[src/rtl/dense_result_reader_pkg.sv]
// Shared types and requantization helper for dense-layer result handling.
// Widths here are the default build widths (WIDTH=8, NEURON_NB=32).
package dense_pkg;

    typedef enum logic [1:0] {IDLE, LOAD, STREAM} state_t;

    localparam int WIDTH_DEF     = 8;
    localparam int NEURON_NB_DEF = 32;
    localparam int ACC_W         = 4 * WIDTH_DEF;
    localparam int OUT_W         = 2 * WIDTH_DEF;
    localparam int IDX_W         = (NEURON_NB_DEF > 1) ? $clog2(NEURON_NB_DEF) : 1;

    // Floor shift, optional ReLU, then saturate into OUT_W signed.
    function automatic logic signed [OUT_W-1:0] requant(
        input logic signed [ACC_W-1:0] acc,
        input int unsigned             shift,
        input bit                      relu
    );
        logic signed [ACC_W-1:0] s;
        logic signed [ACC_W-1:0] maxv;
        logic signed [ACC_W-1:0] minv;
        maxv = {{(ACC_W-OUT_W+1){1'b0}}, {(OUT_W-1){1'b1}}};
        minv = {{(ACC_W-OUT_W+1){1'b1}}, {(OUT_W-1){1'b0}}};
        s = acc >>> shift;
        if (relu && s[ACC_W-1]) s = '0;
        if (s > maxv)      return maxv[OUT_W-1:0];
        else if (s < minv) return minv[OUT_W-1:0];
        else               return s[OUT_W-1:0];
    endfunction

endpackage

[src/rtl/dense_result_reader_if.sv]
// Layer-result input, streamed requantized output and status of the reader.
// slave = reader side, master = layer/downstream side.
interface dense_result_reader_if #(
    parameter int NEURON_NB = 32,
    parameter int WIDTH     = 8
);
    localparam int IDX_W = (NEURON_NB > 1) ? $clog2(NEURON_NB) : 1;

    logic signed [4*WIDTH-1:0] neuron_in [NEURON_NB];
    logic                      layer_done;
    logic signed [2*WIDTH-1:0] out_data;
    logic [IDX_W-1:0]          out_index;
    logic                      out_valid;
    logic                      out_last;
    logic                      out_ready;
    logic [IDX_W-1:0]          argmax_idx;
    logic                      argmax_valid;
    logic                      busy;
    logic                      overrun;

    modport slave (
        input  neuron_in, layer_done, out_ready,
        output out_data, out_index, out_valid, out_last,
               argmax_idx, argmax_valid, busy, overrun
    );

    modport master (
        output neuron_in, layer_done, out_ready,
        input  out_data, out_index, out_valid, out_last,
               argmax_idx, argmax_valid, busy, overrun
    );
endinterface

[src/rtl/dense_result_reader_requant_sat.sv]
// Combinational requantizer: floor shift right, optional ReLU, saturate.
// Zero latency; no handshake of its own.
module requant_sat #(
    parameter int IN_W  = 32,
    parameter int OUT_W = 16,
    parameter int SHIFT = 8,
    parameter int RELU  = 1
) (
    input  logic signed [IN_W-1:0]  acc,
    output logic signed [OUT_W-1:0] q
);
    localparam logic signed [IN_W-1:0] MAXV = {{(IN_W-OUT_W+1){1'b0}}, {(OUT_W-1){1'b1}}};
    localparam logic signed [IN_W-1:0] MINV = {{(IN_W-OUT_W+1){1'b1}}, {(OUT_W-1){1'b0}}};

    logic signed [IN_W-1:0] s;

    always_comb begin
        s = acc >>> SHIFT;
        if (RELU != 0 && s[IN_W-1]) s = '0;
        if (s > MAXV)      q = MAXV[OUT_W-1:0];
        else if (s < MINV) q = MINV[OUT_W-1:0];
        else               q = s[OUT_W-1:0];
    end
endmodule

[src/rtl/dense_result_reader.sv]
// Snapshots the dense-layer result vector on each layer_done rise, streams requantized
// results one per valid/ready beat and reports the raw-value argmax after the last beat.
module dense_result_reader
    import dense_pkg::*;
#(
    parameter int NEURON_NB = 32,
    parameter int WIDTH     = 8,
    parameter int SHIFT     = 8,
    parameter int RELU      = 1
) (
    input  logic                  clk,
    input  logic                  reset_n,
    dense_result_reader_if.slave  bus
);
    localparam int A_W = 4 * WIDTH;
    localparam int I_W = (NEURON_NB > 1) ? $clog2(NEURON_NB) : 1;
    localparam logic [I_W-1:0] LAST_IDX = I_W'(NEURON_NB - 1);

    state_t                state, state_nxt;
    logic                  done_q;
    logic                  start_ev;
    logic                  do_capture;
    logic                  do_load;
    logic                  beat;
    logic signed [A_W-1:0] buffer [NEURON_NB];
    logic [I_W-1:0]        index;
    logic [I_W-1:0]        idx_nxt;
    logic signed [A_W-1:0] best;
    logic [I_W-1:0]        best_idx;
    logic                  out_valid_q;
    logic [I_W-1:0]        argmax_idx_q;
    logic                  argmax_valid_q;
    logic                  overrun_q;

    assign start_ev = bus.layer_done & ~done_q;
    assign beat     = out_valid_q & bus.out_ready;
    assign idx_nxt  = index + I_W'(1);

    always_comb begin
        state_nxt  = state;
        do_capture = 1'b0;
        do_load    = 1'b0;
        case (state)
            IDLE: if (start_ev) begin
                do_capture = 1'b1;
                state_nxt  = LOAD;
            end
            LOAD: begin
                do_load   = 1'b1;
                state_nxt = STREAM;
            end
            STREAM: if (beat && index == LAST_IDX) state_nxt = IDLE;
            default: state_nxt = IDLE;
        endcase
    end

    // A completion edge seen outside IDLE is dropped, not queued.
    always_ff @(posedge clk or negedge reset_n) begin
        if (!reset_n) begin
            state     <= IDLE;
            done_q    <= 1'b0;
            overrun_q <= 1'b0;
        end else begin
            state  <= state_nxt;
            done_q <= bus.layer_done;
            if (start_ev && state != IDLE) overrun_q <= 1'b1;
        end
    end

    always_ff @(posedge clk or negedge reset_n) begin
        if (!reset_n) begin
            for (int i = 0; i < NEURON_NB; i++) buffer[i] <= '0;
        end else if (do_capture) begin
            for (int i = 0; i < NEURON_NB; i++) buffer[i] <= bus.neuron_in[i];
        end
    end

    always_ff @(posedge clk or negedge reset_n) begin
        if (!reset_n) begin
            index          <= '0;
            best           <= '0;
            best_idx       <= '0;
            out_valid_q    <= 1'b0;
            argmax_idx_q   <= '0;
            argmax_valid_q <= 1'b0;
        end else begin
            if (do_capture) argmax_valid_q <= 1'b0;
            if (do_load) begin
                index       <= '0;
                best        <= buffer[0];
                best_idx    <= '0;
                out_valid_q <= 1'b1;
            end else if (beat) begin
                if (index == LAST_IDX) begin
                    out_valid_q    <= 1'b0;
                    argmax_idx_q   <= best_idx;
                    argmax_valid_q <= 1'b1;
                end else begin
                    index <= idx_nxt;
                    // Strict compare keeps the lowest index on ties.
                    if (buffer[idx_nxt] > best) begin
                        best     <= buffer[idx_nxt];
                        best_idx <= idx_nxt;
                    end
                end
            end
        end
    end

    requant_sat #(
        .IN_W  (A_W),
        .OUT_W (2 * WIDTH),
        .SHIFT (SHIFT),
        .RELU  (RELU)
    ) u_requant (
        .acc (buffer[index]),
        .q   (bus.out_data)
    );

    assign bus.out_index    = index;
    assign bus.out_valid    = out_valid_q;
    assign bus.out_last     = out_valid_q && (index == LAST_IDX);
    assign bus.argmax_idx   = argmax_idx_q;
    assign bus.argmax_valid = argmax_valid_q;
    assign bus.busy         = (state != IDLE);
    assign bus.overrun      = overrun_q;
endmodule

[src/flat_wrapper.sv]
// flat-port wrapper written by rule: the top's interface ports become plain ports
module dense_result_reader_flat import dense_pkg::*;
#(
    parameter int NEURON_NB = 32,
    parameter int WIDTH     = 8,
    parameter int SHIFT     = 8,
    parameter int RELU      = 1
)
  (clk, reset_n, bus_neuron_in, bus_layer_done, bus_out_ready, bus_out_data, bus_out_index, bus_out_valid, bus_out_last, bus_argmax_idx, bus_argmax_valid, bus_busy, bus_overrun);
  dense_result_reader_if #(.NEURON_NB(NEURON_NB), .WIDTH(WIDTH)) bus_i ();
  input  logic clk;
  input  logic reset_n;
  input wire logic [$bits(bus_i.neuron_in)-1:0] bus_neuron_in;
  input wire logic [$bits(bus_i.layer_done)-1:0] bus_layer_done;
  input wire logic [$bits(bus_i.out_ready)-1:0] bus_out_ready;
  output wire logic [$bits(bus_i.out_data)-1:0] bus_out_data;
  output wire logic [$bits(bus_i.out_index)-1:0] bus_out_index;
  output wire logic [$bits(bus_i.out_valid)-1:0] bus_out_valid;
  output wire logic [$bits(bus_i.out_last)-1:0] bus_out_last;
  output wire logic [$bits(bus_i.argmax_idx)-1:0] bus_argmax_idx;
  output wire logic [$bits(bus_i.argmax_valid)-1:0] bus_argmax_valid;
  output wire logic [$bits(bus_i.busy)-1:0] bus_busy;
  output wire logic [$bits(bus_i.overrun)-1:0] bus_overrun;
  assign bus_i.neuron_in = {>>{bus_neuron_in}};
  assign bus_i.layer_done = bus_layer_done;
  assign bus_i.out_ready = bus_out_ready;
  assign bus_out_data = bus_i.out_data;
  assign bus_out_index = bus_i.out_index;
  assign bus_out_valid = bus_i.out_valid;
  assign bus_out_last = bus_i.out_last;
  assign bus_argmax_idx = bus_i.argmax_idx;
  assign bus_argmax_valid = bus_i.argmax_valid;
  assign bus_busy = bus_i.busy;
  assign bus_overrun = bus_i.overrun;
  dense_result_reader #(.NEURON_NB(NEURON_NB), .WIDTH(WIDTH), .SHIFT(SHIFT), .RELU(RELU)) u_core (.clk(clk), .reset_n(reset_n), .bus(bus_i));
endmodule
[config.mk]
export PLATFORM = asap7
export DESIGN_NAME = dense_result_reader_flat
export DESIGN_NICKNAME = d
export VERILOG_FILES = /design/src/rtl/dense_result_reader_pkg.sv /design/src/rtl/dense_result_reader_if.sv /design/src/rtl/dense_result_reader_requant_sat.sv /design/src/rtl/dense_result_reader.sv /design/src/flat_wrapper.sv
export SDC_FILE = /design/constraint.sdc
export NUM_CORES = 2
export LEC_CHECK = 0
export ABC_AREA = 1
export BUFFER_PORTS_ARGS = -buffer_cell BUFx3_ASAP7_75t_R
export CORE_MARGIN = 3
export CORE_UTILIZATION = 59
export CORNER = TC
export CTS_CLUSTER_SIZE = 12
export DETAILED_ROUTE_END_ITERATION = 8
export PLACE_DENSITY = 0.93
export SLEW_MARGIN = 20
export SYNTH_ARGS = -nofsm -noshare
export SYNTH_HDL_FRONTEND = slang
export SYNTH_SLANG_ARGS = --single-unit
[constraint.sdc]
# times in ps, capacitances in fF
create_clock -name clk -period 750 [get_ports clk]
set_clock_uncertainty 15 [all_clocks]
set_input_delay 225 -clock clk [delete_from_list [all_inputs] [get_ports clk]]
set_output_delay 225 -clock clk [all_outputs]
set_load 2 [all_outputs]
== After elaboration in Yosys (flattened, before gate mapping) ==
Index checks and enable logic that the tools add are counted.

* $add $sub $neg: 1
* $lt $le $gt $ge: 5
* Eq/ne operators: 6
* Muxes and demuxes: 33
* Bitwise operators: 6
* Reductions and logical operators: 13

{| class="wikitable"
|+ Operators with widths
! kind !! count
|-
| binary-select mux 32 bit (select 5 bit) || 2
|-
| 2-to-1 mux 32 bit || 8
|-
| 2-to-1 mux 5 bit || 7
|-
| > comparator 32 x 16 -> 1 bit, second input constant || 1
|-
| > comparator 32 bit || 1
|-
| < comparator 32 x 16 -> 1 bit, second input constant || 1
|-
| 2-to-1 mux 16 bit || 2
|-
| 2-to-1 mux 23 bit || 1
|-
| greater-or-equal comparator 6 bit, second input constant || 2
|-
| NOT 5 -> 6 bit || 2
|-
| 2-to-1 mux 1 bit || 10
|-
| nonzero test 2 bit || 4
|-
| inequality test 2 x 1 -> 1 bit, second input constant || 3
|-
| one-hot mux 2 bit (3 select lines) || 1
|-
| AND reduction 2 bit || 3
|-
| AND reduction 3 bit || 2
|-
| adder 5 x 1 -> 5 bit, second input constant || 1
|-
| equality test 5 bit, second input constant || 1
|-
| 2-to-1 mux 2 bit || 2
|-
| logical AND 1 bit || 3
|-
| AND 1 bit || 2
|-
| equality test 2 x 1 -> 1 bit, second input constant || 1
|-
| equality test 2 bit, second input constant || 1
|-
| zero test 2 bit || 1
|-
| NOT 1 bit || 2
|}

* Flip-flop bits (word level): 1077
* Bits of input ports: 1028
* Output and inout bits: 31
* Logic and storage cells: 105

== Logic depth before layout (Yosys ltp) ==
* Depth in word-level cells: 10
* Mapped depth: 24
* Gate-level depth less buffers: 19

== Hierarchy ==
Synthesis repeated with hierarchy kept, for this count alone.

* Cells, all modules: 8480
* Area, all modules: 1092.815 um^2

{| class="wikitable"
|+ By module, submodules not included
! module !! instances !! cells each !! area an instance (um^2) !! sequential area each (um^2)
|-
| dense_result_reader || 1 || 8438 || 1089.199 || 408.269
|-
| requant_sat || 1 || 42 || 3.616 || 0.000
|}

== Least setup slack after synthesis ==
No wires, ideal clock.

* Kind: reg2out
* Start point: register u_core.index[1], in the netlist u_core.bus.out_index[1]
* End point: output bus_out_data[10]
* Arrival: 473.9 ps
* Required time: 510.0 ps
* Setup slack: 36.1 ps
* Cell stages (with the launch flop): 16
* Buffers on the path: 6
* Cell sequence: DFFASRHQNx1 BUFx4f BUFx12f INVx5 NOR2x2 BUFx3 BUFx2 BUFx2 AO22x1 OR3x1 AO21x1 AO32x1 OA21x2 AND2x2 BUFx2 AO21x1

* Word-level cells in the longest chain between the ends: 8
* Elaborated cells on any way between the ends: 9
* Those cells by class: 2 x order compare; 6 x mux; 1 x bitwise

{| class="wikitable"
|+ Ends and longest elaborated chain
! what !! line !! source
|-
| start: declaration || dense_result_reader.sv:26 || <nowiki>logic [I_W-1:0] index;</nowiki>
|-
| start signal: assignment || dense_result_reader.sv:99 || <nowiki>index <= idx_nxt;</nowiki>
|-
| NOT 5 -> 6 bit (not written as such) (*) || dense_result_reader.sv:116 || <nowiki>.acc (buffer[index]),</nowiki>
|-
| binary-select mux 32 bit (select 5 bit) (*) || dense_result_reader.sv:116 ||
|-
| 2-to-1 mux 32 bit (not written as such) (*) (2 in a row) || dense_result_reader.sv:116 ||
|-
| 2-to-1 mux 23 bit (*) || dense_result_reader_requant_sat.sv:19 || <nowiki>if (RELU != 0 && s[IN_W-1]) s = '0;</nowiki>
|-
| < comparator 32 x 16 -> 1 bit || dense_result_reader_requant_sat.sv:21 || <nowiki>else if (s < MINV) q = MINV[OUT_W-1:0];</nowiki>
|-
| 2-to-1 mux 16 bit || dense_result_reader_requant_sat.sv:21 ||
|-
| 2-to-1 mux 16 bit (*) || dense_result_reader_requant_sat.sv:20 || <nowiki>if (s > MAXV) q = MAXV[OUT_W-1:0];</nowiki>
|-
| end: declaration || flat_wrapper.sv:16 || <nowiki>output wire logic [$bits(bus_i.out_data)-1:0] bus_out_data;</nowiki>
|}

Mark *: on every way between the ends. The rest lies on a longest branch, timed or not. The select of a mux whose other input is x is not followed.

== Worst setup path in the final report ==
* Start point: register u_core.index[0], in the netlist u_core.bus.out_index[0]
* End point: output bus_out_data[5]

Same word-level chain as after synthesis.

==> reports/qor.yml <==
netlist_area_um2: 981
r2r-end: "u_core.best[27]"
finalPower_mw: 3.22
p_int_mw: 2.42
setup_viol: 15
die_area_mm2: 0.00219
place_inst: 9471
die_h_um: 46.8
worstSkewPairLatency_ps: 127
violations: "setup timing"
finalInstanceArea_mm2: 0.00117
syn_avg_cell_area_um2: 0.134
yosys_register_bits: 1077
combPwrFrac_pct: 6.8
clkPwrFrac_pct: 48.6
rsz0062_at_grt: "true"
grt_util_all_layers_pct: 19.1
via_per_inst: 8.67
dp_slack_ps: 15.9
layout-drive-gt1-share_pct: 19.9
max-slew-margin-rel_pct: 12.7
n_fill_cell: 7012
fin_nets: 10300
rr_startpoint: "u_core.bus.out_index[1]"
worstSetupPathDepth: 15
fin_crit_sh_pct: 106
route.m3.wl_um: 15400
swShare_pct: 24.7
final-seq-area_um2: 408
period_needed_ps: 797
wire_per_inst_um: 3.81
synth.distinct_cells: 45
leakage_nw: 1160
p_switching_mw: 0.795
ys_seq_area_share_pct: 41.6
crit_path_start: "u_core.bus.out_index[0]"
worstPathCellList: "BUFx3, BUFx6f, INVx6, NOR2x2, BUFx6f, BUFx12f, BUFx12f, AO22x2, AO21x1, OA21x2, OA21x2, OR3x1, AND2x2, AO21x1, BUFx3"
die_w_um: 46.8
drc_errors: 0
cap_violations: 0
grt_remaining_overflow: 0
diodes: 0
htreeDepth: 3
crit_path_start_kind: "flop"
final_cell_mix: "NOR2x1 (1501), AO21x1 (1256), BUFx3 (1213)"
clk_pin_slew_worst_paths_ps: 13
cp-end-kind: "output port"
crit_buf_inv: 7
wl_m2_um: 8690
tritoncts: "built"
slew_violations: 0
layout.cells.non_filler: 9681
grt_pass1_vias: 71800
cp-endpoint: "bus_out_data[5]"
cts_buffers: 99
yosys_warnings: 1
clk_path_buf_depth: 3
placed_area_mm2: 0.00111
core_mm2: 0.00165
synthFlopType: "DFFASRHQNx1"
rows: 150
worst_hold_path_type: "flop to flop"
multi_input_area_um2: 493
gp_congestion: 0.675
crit_family: "buffers and inverters"
wirelength_um: 36900
crit_fanout: 30
cts.sinks: 1077
hpwl_um: 28100
fmax_mhz: 1250
irDropWorstVdd_v: 0.00190
worst_pin_slew_ps: 279
r2r_slack_ps: 6
whs_ps: 49.8
synthArstFlopShare_pct: 100
seqPwrFrac_pct: 44.6
outcome: "finished, violations left"
setup_slack_ps: -47.0
syn_inst: 7294
crit_arrival_ps: 557
cp_data_required_time_ps: 510
via_count: 83900
io_buffers: 1057
ff2ff_path_depth: 20
drt_iter0_drc: 3041
crit_type: "flop to output port"
start_util_pct: 59.5
grt_max_degree: 209
cellPowerDensity_mw_per_mm2: 2760
slowest_delay_ps: 57
ant_nets: 0
mostFrequentLayoutCell: "NOR2x1"
root_buffer: "BUFx8"
drt-pass1-iter-count: 6
hold_viol_final: 0
cp_slowest_cell: "DFFASRHQNx1"
grt_pass1_wl_um: 49800
m4WireLength_um: 8520
syn2layout_area_growth_pct: 18.9
io_pins: 1059
==> flip-flops by register name (all words and copies together) (netlist names) <==
name                     cells
u_core.done_q                1
u_core.bus.overrun           1
u_core.buffer             1024
u_core.bus.argmax_valid      1
u_core.best                 32
u_core.bus.argmax_idx        5
u_core.bus.out_valid         1
u_core.state                 2
u_core.best_idx              5
u_core.bus.out_index         5
==> worst register-to-register path, stage delays in order (launching register included) <==
cell and delay (ps):
DFFASRHQNx1 64, BUFx3 27, BUFx3 23, BUFx3 46, NOR3x2 38, XOR2x2 49
BUFx6f 31, BUFx6f 31, OAI21x1 84, AOI21x1 32, NOR2x1 34, XOR2x2 41
NAND2x1 17, NOR2x1 22, NAND2x1 18, NOR2x1 22, OAI21x1 16, AOI21x1 20
BUFx4f 44, OAI21x1 23, NAND2x1 21
==> power groups by stage <==
stage	logic [mW]	registers (mW)	clock network, mW
floorplan	0.0390	1.47	0
global placement	0.207	1.47	0
detailed placement	0.208	1.47	0
CTS	0.209	1.44	1.55
global route	0.228	1.43	1.60
finish	0.219	1.44	1.57
==> final cells by class <==
cell class                 count  area share (%)
clock buffer                 100            2.63
clock inverter                 7           0.187
inverter                     804            3.05
multi-input combinational   4852            42.3
sequential                  1077            35.0
tap                          376           0.940
tie                         1078            4.04
timing repair buffer        1387            11.9
==> stage by stage <==
stage / utilization, % / setup TNS [ps]
after floorplan: - / 0
after global placement: 67.5 / 0
after detailed placement: 67.5 / 0
after CTS: 70.3 / -500
after global routing: 70.7 / -766
final: 70.7 / -636
==> synth_stat cells (66+ instances only) <==
master       count  area share, %
AOI22x1        329            4.9
DFFASRHQNx1   1077             42
AO21x1        1257             11
OA21x2         141            1.5
OAI21x1        482            5.7
BUFx3           76           0.68
BUFx2          432            3.2
AOI21x1        378            4.5
OAI22x1         94            1.4
INVx1          799            3.6
NOR2x1        1504             13
NAND2x1        172            1.5
OR3x1           66           0.59
OA211x2         76           0.90
==> kinds of logic after synthesis <==
group	Yosys count	synth area share [%]
compound gates	2853	31.5
xor+xnor	23	0.376
fa+ha+maj	1	0.0134
buf+inv	1364	8.20
flops	1077	41.6
other cells	2	0.00892
simple gates	1974	18.3
==> layer usage <==
metal,GRT usage (%),vias up,share of wire (%)
M7,0.201,-,0.12
M6,0.00278,14,0.17
M5,12.7,86,11
M4,13.4,1867,23
M3,33.1,11400,42
M2,36.2,43400,24
M1,-,27200,-
==> what timing repair did <==
| action | CTS | global route |
|---|---|---|
| hold endpoints to repair | 0 | 0 |
| hold buffers | 0 | 0 |
| setup buffers | 64 | 17 |
| resized for setup | 103 | 32 |
| endpoints found under the setup margin | 15 | 52 |
| pin swaps | 20 | 12 |
| gates cloned | 9 | 6 |
==> how the worst min path moves through the flow <==
stage / from / cells past startpoint / to
floorplan: u_core.bus.argmax_valid / 1 / u_core.bus.argmax_valid
global placement: u_core.bus.argmax_valid / 1 / u_core.bus.argmax_valid
detailed placement: u_core.best_idx[0] / 1 / u_core.best_idx[0]
CTS: u_core.best_idx[0] / 1 / u_core.best_idx[0]
global route: u_core.best_idx[0] / 1 / u_core.best_idx[0]
finish: u_core.bus.argmax_valid / 1 / u_core.bus.argmax_valid
Note: power is estimated with default switching activity, not from simulation.
